**config.mk**
```make
export PLATFORM = asap7
export DESIGN_NAME = reggp_wb
export DESIGN_NICKNAME = d
export VERILOG_FILES = /design/src/rtl/reggp_wb.sv
export SDC_FILE = /design/constraint.sdc
export NUM_CORES = 1
export LEC_CHECK = 0
export CAP_MARGIN = 5
export CORE_ASPECT_RATIO = 0.9
export CORE_UTILIZATION = 45
export CORNER = TC
export CTS_CLUSTER_DIAMETER = 25
export CTS_CLUSTER_SIZE = 30
export DETAILED_ROUTE_END_ITERATION = 8
export DONT_BUFFER_PORTS = 1
export GPL_TIMING_DRIVEN = 1
export PLACE_DENSITY = 0.73
export SYNTH_ARGS = -nofsm -noshare
export SYNTH_HDL_FRONTEND = slang
export SYNTH_SLANG_ARGS = --single-unit
```
**constraint.sdc**
```tcl
# times in ps, capacitances in fF
create_clock -name iw_clk -period 620 [get_ports iw_clk]
set_clock_uncertainty 20 [all_clocks]
set_input_delay 0 -clock iw_clk [delete_from_list [all_inputs] [get_ports iw_clk]]
set_output_delay 0 -clock iw_clk [all_outputs]
set_load 2 [all_outputs]
```
**src/rtl/reggp_wb.sv**
```systemverilog
// Writeback merge stage feeding the GP register file write port: execute results
// go straight through, load results queue in a small FIFO, one registered write per cycle.
module reggp_wb #(
    parameter int DATA_W     = 24,
    parameter int TGT_W      = 4,
    parameter int DEPTH      = 4,
    parameter int STARVE_MAX = 4
) (
    input  logic              iw_clk,
    input  logic              iw_rst_n,
    input  logic              iw_exe_valid,
    output logic              ow_exe_ready,
    input  logic [TGT_W-1:0]  iw_exe_tgt,
    input  logic [DATA_W-1:0] iw_exe_data,
    input  logic              iw_ld_valid,
    output logic              ow_ld_ready,
    input  logic [TGT_W-1:0]  iw_ld_tgt,
    input  logic [DATA_W-1:0] iw_ld_data,
    output logic              ow_write_enable,
    output logic [TGT_W-1:0]  ow_write_addr,
    output logic [DATA_W-1:0] ow_write_data,
    input  logic [TGT_W-1:0]  iw_read_addr1,
    input  logic [TGT_W-1:0]  iw_read_addr2,
    output logic              ow_fwd_valid1,
    output logic              ow_fwd_valid2,
    output logic [DATA_W-1:0] ow_fwd_data1,
    output logic [DATA_W-1:0] ow_fwd_data2,
    output logic              ow_pending1,
    output logic              ow_pending2
);

    localparam int AW = $clog2(DEPTH);
    localparam int SW = $clog2(STARVE_MAX + 1);

    // Handshake: a transfer happens on a rising edge where valid && ready are both 1;
    // both ready outputs come from registered state only, never from valid.

    logic [TGT_W-1:0]  fifo_tgt  [DEPTH];
    logic [DATA_W-1:0] fifo_data [DEPTH];
    logic [AW-1:0]     rd_ptr;
    logic [AW-1:0]     wr_ptr;
    logic [AW:0]       count;
    logic [SW-1:0]     starve;

    logic              fifo_empty;
    logic              fifo_full;
    logic              exe_fire;
    logic              ld_fire;
    logic              pop;

    logic [AW-1:0]     slot_off   [DEPTH];
    logic [DEPTH-1:0]  slot_valid;
    logic              pend1;
    logic              pend2;

    assign fifo_empty   = (count == '0);
    assign fifo_full    = (count == (AW+1)'(DEPTH));
    assign ow_ld_ready  = !fifo_full;
    assign ow_exe_ready = !((starve == SW'(STARVE_MAX)) && !fifo_empty);

    assign exe_fire = iw_exe_valid && ow_exe_ready;
    assign ld_fire  = iw_ld_valid && ow_ld_ready;
    // Execute always wins when it fires; the FIFO drains only in cycles exe leaves idle.
    assign pop      = !exe_fire && !fifo_empty;

    // A slot is live when its distance from the head is below the occupancy.
    always_comb begin
        for (int i = 0; i < DEPTH; i++) begin
            slot_off[i]   = AW'(i) - rd_ptr;
            slot_valid[i] = ({1'b0, slot_off[i]} < count);
        end
    end

    always_comb begin
        pend1 = 1'b0;
        pend2 = 1'b0;
        for (int i = 0; i < DEPTH; i++) begin
            if (slot_valid[i] && (fifo_tgt[i] == iw_read_addr1)) begin
                pend1 = 1'b1;
            end
            if (slot_valid[i] && (fifo_tgt[i] == iw_read_addr2)) begin
                pend2 = 1'b1;
            end
        end
    end

    assign ow_pending1 = pend1;
    assign ow_pending2 = pend2;

    always_ff @(posedge iw_clk) begin
        if (ld_fire) begin
            fifo_tgt[wr_ptr]  <= iw_ld_tgt;
            fifo_data[wr_ptr] <= iw_ld_data;
        end
    end

    always_ff @(posedge iw_clk) begin
        if (!iw_rst_n) begin
            rd_ptr <= '0;
            wr_ptr <= '0;
            count  <= '0;
        end else begin
            if (ld_fire) begin
                wr_ptr <= wr_ptr + AW'(1);
            end
            if (pop) begin
                rd_ptr <= rd_ptr + AW'(1);
            end
            case ({ld_fire, pop})
                2'b10:   count <= count + (AW+1)'(1);
                2'b01:   count <= count - (AW+1)'(1);
                default: count <= count;
            endcase
        end
    end

    // Counts consecutive exe wins over a waiting load; saturates to force a pop.
    always_ff @(posedge iw_clk) begin
        if (!iw_rst_n) begin
            starve <= '0;
        end else if (fifo_empty || pop) begin
            starve <= '0;
        end else if (exe_fire && (starve != SW'(STARVE_MAX))) begin
            starve <= starve + SW'(1);
        end
    end

    always_ff @(posedge iw_clk) begin
        if (!iw_rst_n) begin
            ow_write_enable <= 1'b0;
            ow_write_addr   <= '0;
            ow_write_data   <= '0;
        end else if (exe_fire) begin
            ow_write_enable <= 1'b1;
            ow_write_addr   <= iw_exe_tgt;
            ow_write_data   <= iw_exe_data;
        end else if (pop) begin
            ow_write_enable <= 1'b1;
            ow_write_addr   <= fifo_tgt[rd_ptr];
            ow_write_data   <= fifo_data[rd_ptr];
        end else begin
            ow_write_enable <= 1'b0;
        end
    end

    assign ow_fwd_valid1 = ow_write_enable && (ow_write_addr == iw_read_addr1);
    assign ow_fwd_valid2 = ow_write_enable && (ow_write_addr == iw_read_addr2);
    assign ow_fwd_data1  = ow_write_data;
    assign ow_fwd_data2  = ow_write_data;

endmodule

```
# After elaboration in Yosys (flattened, before gate mapping)
# Memory sizes are Yosys's and may differ from the RTL's. A register that Yosys moved wholly into a read port is not among the register bits.
# Cells that the tools add are included.
totals:
  mem_bits_rw: 112
  memories: 2
  ff_bits: 39
memory_table:
  columns: ["name", "words", "word_bits", "read_ports", "rd_clocked_by_memory_dff", "wr", "line_no", "text"]
  rows:
  - ["fifo_data", 4, 24, 1, 1, 1, "39", "logic [DATA_W-1:0] fifo_data [DEPTH];"]
  - ["fifo_tgt", 4, 4, 5, 1, 1, "38", "logic [TGT_W-1:0] fifo_tgt [DEPTH];"]
op_classes:
  n_mux: 21
  n_reduce_logical: 24
  n_eq_ne: 15
  order_cmp: 4
  n_bitwise: 1
  addsub: 9
ops:
  columns: ["op", "count"]
  rows:
  - ["$mux W24", 2]
  - ["$eq A4 B4 Y1", 10]
  - ["$logic_and A1 B1 Y1", 15]
  - ["$lt A2 B3 Y1", 4]
  - ["$mux W1", 12]
  - ["$mux W2", 4]
  - ["$mux W4", 2]
  - ["$add A3 B1 Y3 const B", 2]
  - ["$eq A3 B3 Y1 const B", 2]
  - ["$pmux W3 S2", 1]
  - ["$add A2 B1 Y2 const B", 2]
  - ["$logic_not A1 Y1", 4]
  - ["$reduce_bool A2 Y1", 2]
  - ["$sub A1 B2 Y2 const A", 2]
  - ["$sub A2 B2 Y2 const A", 2]
  - ["$logic_not A3 Y1", 1]
  - ["$ne A3 B3 Y1 const B", 1]
  - ["$sub A3 B1 Y3 const B", 1]
  - ["$eq A2 B1 Y1 const B", 1]
  - ["$eq A2 B2 Y1 const B", 1]
  - ["$reduce_or A2 Y1", 1]
  - ["$logic_or A1 B1 Y1", 1]
  - ["$not A1 Y1", 1]

# Depth between registers and ports, before layout
# Gate-level depths: netlist of the first run.
depth:
  ltp_word: 9
  ltp_mapped: 8
  depth_no_buf: 5

# Worst setup path after synthesis of the first run
# Ideal clock, no wire load.
synth_timing:
  path_kind: "register to register"
  from: "register count[1]"
  to: "memory fifo_data[3][13]"
  t_arrival_ps: 241.4
  period_less_slack_ps: 281.4
  required_ps: 580.0
  slack_ps: 338.6
  stages_incl_launch_ff: 8
  cell_sequence: "DFFHQNx1 -> BUFx3 -> NAND2x1 -> OA211x2 -> BUFx2 -> BUFx2 -> AND3x1 -> AO21x1"
synth_between:
  elab_chain_len: 5
synth_lines:
  columns: ["item", "line_no", "text"]
  rows:
  - ["from (decl)", "42", "logic [AW:0] count;"]
  - ["from (signal assigned)", "110", "2'b10: count <= count + (AW+1)'(1);"]
  - ["from (signal assigned)", "111", "2'b01: count <= count - (AW+1)'(1);"]
  - ["from (signal assigned)", "112", "default: count <= count;"]
  - ["$eq A3 B3 Y1", "57", "assign fifo_full = (count == (AW+1)'(DEPTH));"]
  - ["$logic_not A1 Y1", "58", "assign ow_ld_ready = !fifo_full;"]
  - ["$logic_and A1 B1 Y1", "62", "assign ld_fire = iw_ld_valid && ow_ld_ready;"]
  - ["$mux W1", "91", "if (ld_fire) begin"]
  - ["$mux W1 (not written as such)", "93", "fifo_data[wr_ptr] <= iw_ld_data;"]
  - ["to (decl)", "39", null]
# Every way passes these cells.

# Final worst setup path of the first run
layout_timing:
  from: "register count[1]"
  to: "memory fifo_data[1][15]"
# The elaborated chain is that of the path after synthesis.

==> flow_metrics.py, run 1 <==
metrics = {
    "run_status": {
        "outcome": "finished clean",
    },
    "sta": {
        "hold_viol": 0,
        "tightest_slew_ps": 225,
        "fin_crit_ps": 462,
        "drv_slew": 0,
        "setup_violations": 0,
        "timing.fmax_mhz": 2160,
        "final.period_utilization": 0.746,
        "rsz0062_at_grt": "no",
        "holdWs_ps": 2.79,
        "fin_tns_setup_ps": 0,
        "slew-limit-headroom": 0.296,
    },
    "worst_setup_path": {
        "arrival_ps": 521,
        "crit_path_top_delay_cell": "AND2x2",
        "critical_path.cell_chain": "NAND2x1 -> OA211x2 -> AND2x2 -> BUFx6f -> NOR2x1 -> AO21x1 -> BUFx2",
        "path_class": "reg2reg",
        "rr_worst_depth": 7,
        "worstPathMaxFanout": 32,
        "startpoint_type": "flop",
        "critPathMaxStageDelay_ps": 99,
        "required_ps": 678,
        "end_kind": "flop",
    },
    "power_and_ir_drop": {
        "powerDensity_mw_per_mm2": 8080,
        "leakage_nw": 123,
        "ir_drop_v": 0.00425,
    },
    "cells_and_area": {
        "fillCellCount": 1138,
        "num_antenna_cells": 0,
        "final_util": 0.578,
        "num-nets-final": 1281,
        "seqCellArea_sq_um": 44.6,
        "multi_input_area_sq_um": 54.6,
        "layout_common_cells": "406 x BUFx2, 152 x DFFHQNx1, 134 x AO21x1, 95 x INVx1, 94 x NOR2x1",
        "final-instance-count-excl-fill": 1336,
        "drive_gt1_frac": 0.489,
        "area_growth_pct": 26.6,
        "final_common_cell": "BUFx2",
        "final_area_sq_um": 143,
    },
    "global_routing": {
        "overflow": 0,
        "grt_pass1_wl_um": 3640,
        "grt_pass1_vias": 7291,
        "grt_start_max_net_pins": 62,
        "grt_usage": 0.0895,
    },
    "logic_synthesis": {
        "avgSynthCellArea_sq_um": 0.125,
        "netlist_area_sq_um": 113,
        "yosys_warnings": 1,
        "yosysSeqAreaShare": 0.395,
        "synth.distinct_cells": 30,
        "postSynthCellCount": 900,
        "syn_nets": 968,
        "ys_ff_latch": 153,
        "synth_compound_area_frac": 0.216,
        "synthSimpleGateAreaFrac": 0.200,
        "synthXorXnorAreaFrac": 0.0654,
        "synth_comb_area_leader": "compound AO/OA/AOI/OAI gates",
        "synthAdderAreaFrac": 0.00233,
    },
    "die": {
        "die_h_um": 17.0,
        "initial_utilization": 0.457,
        "coreArea_sq_um": 247,
        "dieArea_sq_um": 318,
        "rows": 55,
        "dieWidth_um": 18.7,
        "pin_count": 151,
    },
    "route": {
        "drc": 0,
        "routedWlPerCell_um": 1.94,
        "first_pass_iters": 4,
        "wl_um": 2590,
        "vias": 9059,
        "drtIter0Drc": 189,
        "ant_nets": 0,
        "vias_per_cell": 6.78,
    },
    "placed_design": {
        "dpl_cell_area_sq_um": 107,
        "dp_hpwl_um": 1530,
        "dp.cells": 900,
        "gp_congestion": 0.562,
        "port-buffer-count": 0,
    },
    "clock_network": {
        "clkLatencyLatePin_ps": 88,
        "clk_pin_slew_ps": 15,
        "cts.repair.resized": 0,
        "cts_sinks": 153,
        "cts_setup_buffers": 0,
        "numCtsBuffers": 17,
        "clockRootBuffer": "BUFx4",
        "cts_buffer_depth": 2,
        "cts_tree": "done",
        "htreeDepth": 4,
    },
    "hold_path": {
        "hp-class": "in2reg",
        "holdPathStages": 7,
    },
    "flow_run": {
        "maxCapViolCount": 0,
    },
}
[power breakdown]
group | switching [mW] | total, mW | internal [mW]
clock network | 0.116 | 0.300 | 0.184
logic | 0.146 | 0.363 | 0.216
registers | 0.0618 | 0.490 | 0.429
total | 0.324 | 1.15 | 0.829
[final cells by class]
cell class	instances	share of cell area
Inverter	95	0.0291
Clock inverter	6	0.00357
Tap cell	110	0.0225
Sequential cell	153	0.313
Timing Repair Buffer	411	0.212
Multi-Input combinational cell	535	0.382
Clock buffer	26	0.0377
[timing repair]
item	in CTS	in global routing
hold buffers	188	216
setup endpoints to repair	0	0
hold endpoints to repair	153	91
[sequential cells by signal, indices dropped and copies added, names as in the netlist, named ones only]
| name | count |
|---|---|
| count | 3 |
| wr_ptr | 2 |
| ow_write_addr | 4 |
| starve | 3 |
| ow_fwd_data1 | 24 |
| ow_write_enable | 1 |
| fifo_tgt | 16 |
| fifo_data | 96 |
| rd_ptr | 2 |
[metrics by stage]
step                      setup slack (ps)  power [mW]
after global routing                   143        1.18
after CTS                              167        1.11
after floorplan                        339       0.766
after global placement                 198       0.767
after detailed placement               190       0.770
final                                  158        1.15
[Yosys cell counts]
cell type | count | share of area
AND2x2 | 10 | 0.0078
AND2x4 | 10 | 0.013
AND3x1 | 35 | 0.027
AND4x1 | 5 | 0.0045
AND5x1 | 8 | 0.0083
AO21x1 | 134 | 0.10
AO221x1 | 1 | 0.0013
AO222x2 | 9 | 0.014
AO32x1 | 19 | 0.020
AOI21x1 | 1 | 0.0010
AOI221x1 | 1 | 0.0018
AOI22x1 | 1 | 0.0013
BUFx2 | 102 | 0.066
BUFx3 | 2 | 0.0016
BUFx4f | 2 | 0.0021
BUFx6f | 11 | 0.014
DFFHQNx1 | 153 | 0.40
INVx1 | 95 | 0.037
MAJx2 | 2 | 0.0023
NAND2x1 | 53 | 0.041
NAND2x2 | 1 | 0.0013
NOR2x1 | 94 | 0.073
OA211x2 | 48 | 0.050
OA21x2 | 25 | 0.023
OAI21x1 | 1 | 0.0010
OR2x2 | 4 | 0.0031
OR3x1 | 25 | 0.019
OR4x1 | 2 | 0.0018
XNOR2x2 | 3 | 0.0043
XOR2x2 | 43 | 0.061
[worst paths after layout]
kind                                                  from                          to  slack, ps
worst min-delay path                              iw_rst_n      starve[2]$_SDFFE_PP0P_          3
worst max register to register       count[1]$_SDFFE_PN0P_  fifo_data[1][15]$_DFFE_PP_        158
worst max-delay path                 count[1]$_SDFFE_PN0P_  fifo_data[1][15]$_DFFE_PP_        158
worst min register to register  fifo_data[3][12]$_DFFE_PP_  fifo_data[3][12]$_DFFE_PP_         45
[cell families (layout without fill, tap and decap cells)]
| kind of cell | after synthesis | count (layout) |
|---|---|---|
| xor+xnor | 46 | 46 |
| buf+inv | 212 | 538 |
| flops | 153 | 153 |
| simple gates | 247 | 247 |
| fa+ha+maj | 2 | 2 |
| compound gates | 240 | 240 |
[routing by layer]
layer | vias up | track usage | routed length [um]
M4 | 94 | 0.0376 | 319
M1 | 3583 | - | -
M6 | 0 | 0 | 0
M2 | 4770 | 0.214 | 1000
M5 | 0 | 0.0206 | 63
M3 | 612 | 0.167 | 1210
M7 | - | 0 | 0
[worst max-delay path, delay by kind of cell, from the launching register on]
kind                   cells  cell delay (ps)
and+or+nand+nor            3              158
buffers and inverters      2               72
DFF                        1               87
AOI/OAI and AO/OA          2              105
No activity file was read; power rests on OpenSTA's default activity.
==> inputs of run 2 (changes only) <==
==> constraint.sdc (replaced) <==
# times in ps, capacitances in fF
create_clock -name iw_clk -period 426 [get_ports iw_clk]
set_clock_uncertainty 20 [all_clocks]
set_input_delay 0 -clock iw_clk [delete_from_list [all_inputs] [get_ports iw_clk]]
set_output_delay 0 -clock iw_clk [all_outputs]
set_load 2 [all_outputs]
==> run 2 against run 1 <==
- wire length increased by 1.8%
- maximum frequency is 23% higher
- sequential cell count is the same
- register-to-register slack got worse by 110 ps
- first-iteration DRC count is 16% higher
- critical path type unchanged
==> flow_metrics.py, run 2 (synthesized netlist as in run 1, its figures left out) <==
metrics = {
    "run_status": {
        "outcome": "finished clean",
    },
    "route": {
        "vias": 8959,
        "first_pass_iters": 5,
        "wl_um": 2640,
        "routedWlPerCell_um": 1.99,
        "vias_per_cell": 6.75,
        "drtIter0Drc": 220,
        "ant_nets": 0,
        "drc": 0,
    },
    "power_and_ir_drop": {
        "powerDensity_mw_per_mm2": 12200,
        "totalPowerFinal_mw": 1.74,
        "ir_drop_v": 0.00665,
        "leakage_nw": 125,
    },
    "clock_network": {
        "clockRootBuffer": "BUFx4",
        "cts_buffer_depth": 2,
        "htreeDepth": 4,
        "clkLatencyLatePin_ps": 87,
        "cts_sinks": 153,
        "numCtsBuffers": 17,
        "postCtsHoldBufs": 188,
        "cts_setup_buffers": 0,
        "clk_pin_slew_ps": 16,
        "cts.repair.resized": 0,
        "cts_tree": "done",
    },
    "global_routing": {
        "grt_pass1_vias": 7067,
        "grt_pass1_wl_um": 3690,
        "grt_start_max_net_pins": 57,
        "grt_usage": 0.0922,
        "overflow": 0,
    },
    "cells_and_area": {
        "largest_reg_flops": 96,
        "area_growth_pct": 27.1,
        "final_common_cell": "BUFx2",
        "drive_gt1_frac": 0.485,
        "layout_common_cells": "389 x BUFx2, 152 x DFFHQNx1, 134 x AO21x1, 95 x INVx1, 94 x NOR2x1",
        "regMostFlops": "fifo_data",
        "num_antenna_cells": 0,
        "num-nets-final": 1272,
    },
    "flow_run": {
        "maxCapViolCount": 0,
    },
    "worst_setup_path": {
        "end_kind": "flop",
        "arrival_ps": 427,
        "crit_path_end": "ow_fwd_data1[22]$_SDFFE_PN0P_",
        "startpoint": "count[1]$_SDFFE_PN0P_",
        "critPathMaxStageDelay_ps": 87,
        "path_class": "reg2reg",
        "r2r-start": "count[1]$_SDFFE_PN0P_",
        "startpoint_type": "flop",
        "critical_path.cell_chain": "AND3x1 -> OR3x1 -> NAND2x2 -> OA21x2 -> BUFx2 -> BUFx2 -> AO32x1 -> BUFx2",
        "crit_cells": 8,
        "cp_common_cell": "BUFx2",
        "critPathTopFamily": "simple AND/OR/NAND/NOR gates",
        "critPathBufInv": 3,
        "r2r-end": "ow_fwd_data1[22]$_SDFFE_PN0P_",
        "required_ps": 477,
        "worstPathMaxFanout": 19,
        "r2r_slack_ps": 51,
        "crit_path_top_delay_cell": "DFFHQNx1",
        "rr_worst_depth": 8,
    },
    "sta": {
        "holdWs_ps": 3.95,
        "fin_tns_setup_ps": 0,
        "tightest_slew_ps": 181,
        "fin_crit_ps": 375,
        "setup_violations": 0,
        "slew-limit-headroom": 0.435,
        "final.period_utilization": 0.881,
        "rsz0062_at_grt": "no",
        "hold_viol": 0,
        "drv_slew": 0,
        "timing.fmax_mhz": 2660,
        "setup_slack_ps": 50.5,
    },
    "placed_design": {
        "gp_congestion": 0.561,
        "dp_hpwl_um": 1590,
        "port-buffer-count": 0,
        "pre_cts_slack_ps": 99.4,
    },
    "die": {
        "coreArea_sq_um": 247,
        "die_h_um": 17.0,
        "pin_count": 151,
        "dieArea_sq_um": 318,
        "initial_utilization": 0.457,
        "rows": 55,
        "dieWidth_um": 18.7,
    },
    "hold_path": {
        "hp-class": "in2reg",
    },
}
[run 2: cell count changes in the layout (fill, tap and decap cells not counted)]
cell,previous run,this run
BUFx24,3,6
BUFx10,18,16
BUFx6f,2,4
BUFx2,406,389
BUFx4f,3,2
BUFx3,4,9
CKINVDCx5p33,0,1
[run 2: metal layers]
layer / up-vias / global-route usage / share of wire / wire length [um]
M7: - / 0 / 0 / 0
M6: 0 / 0 / 0 / 0
M5: 0 / 0.0196 / 0.023 / 61
M4: 84 / 0.0378 / 0.13 / 336
M3: 618 / 0.166 / 0.46 / 1210
M2: 4692 / 0.230 / 0.39 / 1030
M1: 3565 / - / - / -
[run 2: worst min-delay path by stage]
stage                    startpoint                             to  slack, ps  cells after the start
floorplan            iw_ld_data[10]     fifo_data[0][10]$_DFFE_PP_        -12                      1
global placement       iw_exe_valid         starve[1]$_SDFFE_PP0P_        -16                      1
detailed placement     iw_exe_valid         starve[1]$_SDFFE_PP0P_        -16                      1
CTS                  iw_ld_data[12]     fifo_data[2][12]$_DFFE_PP_       -102                      1
global route        iw_exe_data[17]  ow_fwd_data1[17]$_SDFFE_PN0P_          1                      7
finish              iw_exe_data[18]  ow_fwd_data1[18]$_SDFFE_PN0P_          4                      7
[run 2: report_power, final]
group / switching (mW) / leakage [nW] / internal, mW / total (mW)
Sequential: 0.0898 / 35.0 / 0.624 / 0.713
Clock: 0.179 / 10.3 / 0.321 / 0.500
Combinational: 0.215 / 79.6 / 0.315 / 0.531
Total: 0.484 / 125 / 1.26 / 1.74
[run 2: final cells by class]
cell class              count  area (sq um)
flip-flops and latches    153          44.6
fillers                  1147           104
repair buffers            402          29.7
well taps                 110          3.21
multi-input cells         535          54.6
inverters                  95          4.16
clock inverters             7         0.831
clock buffers              25          6.23
[run 2: stage by stage]
step | util | cell area, sq um | instances
6_report | 0.581 | 143 | 1327
5_1_grt | 0.581 | 143 | 1327
3_5_place_dp | 0.437 | 108 | 906
2_1_floorplan | - | 113 | 900
4_1_cts | 0.521 | 129 | 1126
3_3_place_gp | 0.437 | 108 | 906
[run 2: tightest hold or removal path, delay by kind of cell]
family,cells,cell delay [ps]
AO/OA/AOI/OAI,2,40
buffers and inverters,5,83
==> inputs of run 3 (changes only) <==
--- a/config.mk
+++ b/config.mk
@@ -5,6 +5,7 @@
 export SDC_FILE = /design/constraint.sdc
 export NUM_CORES = 1
 export LEC_CHECK = 0
+export ABC_AREA = 1
 export CAP_MARGIN = 5
 export CORE_ASPECT_RATIO = 0.9
 export CORE_UTILIZATION = 45
==> run 3 against run 2 <==
- the flow now finishes with violations (negative hold slack)
- combinational power up 7.2%
- synthesized cell count fell by 0.67%
- worst setup slack got worse by 37 ps
- maximum frequency decreased by 8.9%
- register-to-register slack worse by 37 ps
- largest power group unchanged
==> flow_metrics.py, run 3 <==
metrics = {
    "cells_and_area": {
        "layout_common_cells": "418 x BUFx2, 163 x AO21x1, 152 x DFFHQNx1, 84 x NOR2x1, 81 x NAND2x1",
        "multi_input_area_sq_um": 59.3,
        "num_antenna_cells": 0,
        "final_area_sq_um": 148,
        "seqCellArea_sq_um": 44.6,
        "drive_gt1_frac": 0.480,
        "area_growth_pct": 28.2,
        "regMostFlops": "fifo_data",
        "fillCellCount": 1168,
        "final_common_cell": "BUFx2",
        "largest_reg_flops": 96,
        "final_util": 0.592,
        "num-nets-final": 1304,
    },
    "worst_setup_path": {
        "r2r_slack_ps": 14,
        "path_class": "reg2reg",
        "startpoint": "count[1]$_SDFFE_PN0P_",
        "worstPathMaxFanout": 19,
        "crit_path_end": "ow_fwd_data1[11]$_SDFFE_PN0P_",
        "end_kind": "flop",
        "rr_worst_depth": 9,
        "r2r-end": "ow_fwd_data1[11]$_SDFFE_PN0P_",
        "arrival_ps": 465,
        "r2r-start": "count[1]$_SDFFE_PN0P_",
        "startpoint_type": "flop",
        "required_ps": 478,
    },
    "global_routing": {
        "grt-busiest-layer": "M2",
        "grt_pass1_vias": 7266,
        "grt_use_m2": 0.218,
        "grt_usage": 0.0866,
        "overflow": 0,
        "use_m4": 0.0220,
        "use_m3": 0.158,
        "grt_pass1_wl_um": 3650,
        "grt_start_max_net_pins": 58,
    },
    "power_and_ir_drop": {
        "powerDensity_mw_per_mm2": 11200,
        "p_int_mw": 1.11,
        "ir_drop_v": 0.00344,
        "p_seq_frac": 0.410,
        "leakage_nw": 125,
        "pwr-share-comb": 0.343,
        "power_switching_mw": 0.549,
        "swShare": 0.331,
        "p_clk_frac": 0.247,
        "totalPowerFinal_mw": 1.66,
    },
    "logic_synthesis": {
        "syn_nets": 962,
        "netlist_area_sq_um": 115,
        "synth.top_cells.by_area": "DFFHQNx1 39%, AO21x1 12%, NOR2x1 6.4%, NAND2x1 6.1%, OA21x2 5.3%",
        "synth_top_area_share": 0.387,
        "yosys_warnings": 1,
        "ys.flop_type": "DFFHQNx1",
        "synthArstFlopShare": 0,
        "postSynthCellCount": 894,
        "synth.distinct_cells": 31,
        "yosysSeqAreaShare": 0.387,
        "avgSynthCellArea_sq_um": 0.129,
        "synth_most_common_cell": "AO21x1",
        "netlist_top_cells_count": "163 x AO21x1, 153 x DFFHQNx1, 84 x NOR2x1, 81 x NAND2x1, 80 x BUFx2",
        "yosysTopAreaCell": "DFFHQNx1",
        "ys_ff_latch": 153,
    },
    "clock_network": {
        "cts_tree": "done",
        "cts_setup_buffers": 0,
        "clkLatencyLatePin_ps": 87,
        "numCtsBuffers": 17,
        "cts.repair.resized": 0,
        "clockRootBuffer": "BUFx4",
        "clk_pin_slew_ps": 18,
        "cts_buffer_depth": 2,
        "htreeDepth": 4,
        "cts_sinks": 153,
    },
    "sta": {
        "setup_violations": 0,
        "drv_slew": 0,
        "holdWs_ps": -16.1,
        "rsz0062_at_grt": "no",
        "fin_tns_setup_ps": 0,
        "timing.fmax_mhz": 2430,
        "hold_viol": 14,
        "tightest_slew_ps": 170,
        "slew-limit-headroom": 0.469,
        "final.period_utilization": 0.968,
        "fin_crit_ps": 412,
    },
    "route": {
        "dr_wl_m3_um": 1230,
        "ant_nets": 0,
        "vias_per_cell": 6.60,
        "wl_m4_um": 218,
        "vias": 8970,
        "wl_um": 2600,
        "first_pass_iters": 4,
        "routedWlPerCell_um": 1.92,
        "drtIter0Drc": 159,
        "wl_m2_um": 1050,
        "drc": 0,
    },
    "die": {
        "coreArea_sq_um": 249,
        "pin_count": 151,
        "dieWidth_um": 18.9,
        "rows": 55,
        "initial_utilization": 0.462,
        "die_h_um": 17.2,
        "dieArea_sq_um": 324,
    },
    "run_status": {
        "outcome": "complete, but fails checks",
        "violations": "negative hold slack",
    },
    "placed_design": {
        "port-buffer-count": 0,
        "dp_hpwl_um": 1480,
        "gp_congestion": 0.538,
        "dpl_cell_area_sq_um": 110,
    },
    "flow_run": {
        "maxCapViolCount": 0,
    },
    "hold_path": {
        "hp-class": "in2reg",
    },
}
-- run 3: changes by cell type after synthesis, moves of 19 or more --
cell / delta
NAND2x1: +28
AOI21x1: +35
AO32x1: -19
OA211x2: -47
OAI21x1: +38
OA21x2: +35
BUFx2: -22
INVx1: -54
AO21x1: +29
-- run 3: cells by family (layout without fill, tap and decap cells) --
| family | after synthesis | after routing | share of synthesized area |
|---|---|---|---|
| AO/OA/AOI/OAI | 304 | 304 | 0.260 |
| AND/OR/NAND/NOR | 245 | 245 | 0.194 |
| flip-flops | 153 | 153 | 0.387 |
| buffers and inverters | 149 | 504 | 0.0990 |
| XOR/XNOR | 42 | 42 | 0.0584 |
| adder cells (fa/ha/maj) | 1 | 1 | 0.00114 |
-- run 3: worst max-delay path, stage by stage (launching register included) --
cell      delay, ps
DFFHQNx1         76
AND2x4           37
NAND2x2          28
NOR2x2           52
NOR2x2           74
OAI21x1          24
BUFx2            25
BUFx2            19
OAI21x1          11
BUFx2            19
-- run 3: repair_timing --
item                                    4_1_cts  5_1_grt
hold buffers                                190      228
endpoints found under the setup margin        0        0
hold endpoints to repair                    153      110
-- run 3: cell type report --
class / instances / area share
Clock inverter: 15 / 0.0243
Multi-Input combinational cell: 592 / 0.401
Sequential cell: 153 / 0.302
Timing Repair Buffer: 428 / 0.215
Tap cell: 110 / 0.0217
Clock buffer: 17 / 0.0228
Inverter: 44 / 0.0136
-- run 3: layer usage --
metal | part of all wire | up-vias
M1 | - | 3597
M2 | 0.40 | 4703
M3 | 0.47 | 540
M4 | 0.084 | 130
M5 | 0.043 | 0
M6 | 0 | 0
M7 | 0 | -
-- run 3: worst min-delay path by stage --
stage                    from                            to  slack (ps)  cells past startpoint
2_1_floorplan    iw_exe_valid        starve[1]$_SDFFE_PP0P_         -13                      1
3_3_place_gp         iw_rst_n         count[1]$_SDFFE_PN0P_         -16                      2
3_5_place_dp         iw_rst_n         count[1]$_SDFFE_PN0P_         -16                      2
4_1_cts        iw_ld_data[10]    fifo_data[0][10]$_DFFE_PP_        -103                      1
5_1_grt        iw_exe_data[9]  ow_fwd_data1[9]$_SDFFE_PN0P_         -17                      7
6_report       iw_exe_data[7]  ow_fwd_data1[7]$_SDFFE_PN0P_         -16                      7
-- run 3: power groups by stage --
stage | sequential (mW) | clock (mW) | combinational [mW]
final | 0.679 | 0.409 | 0.569
after detailed placement | 0.693 | 0 | 0.447
after CTS | 0.678 | 0.410 | 0.511
after global placement | 0.692 | 0 | 0.443
after floorplan | 0.680 | 0 | 0.454
after global routing | 0.685 | 0.423 | 0.593
-- run 3: stage by stage --
stage                     hold WS, ps  cells  setup slack, ps
after floorplan                 -13.2    894              142
after detailed placement        -16.2    909             68.9
final                           -16.1   1359             13.7
after global routing            -16.8   1359             3.68
after CTS                        -103   1131             41.2
after global placement          -15.8    909             74.8
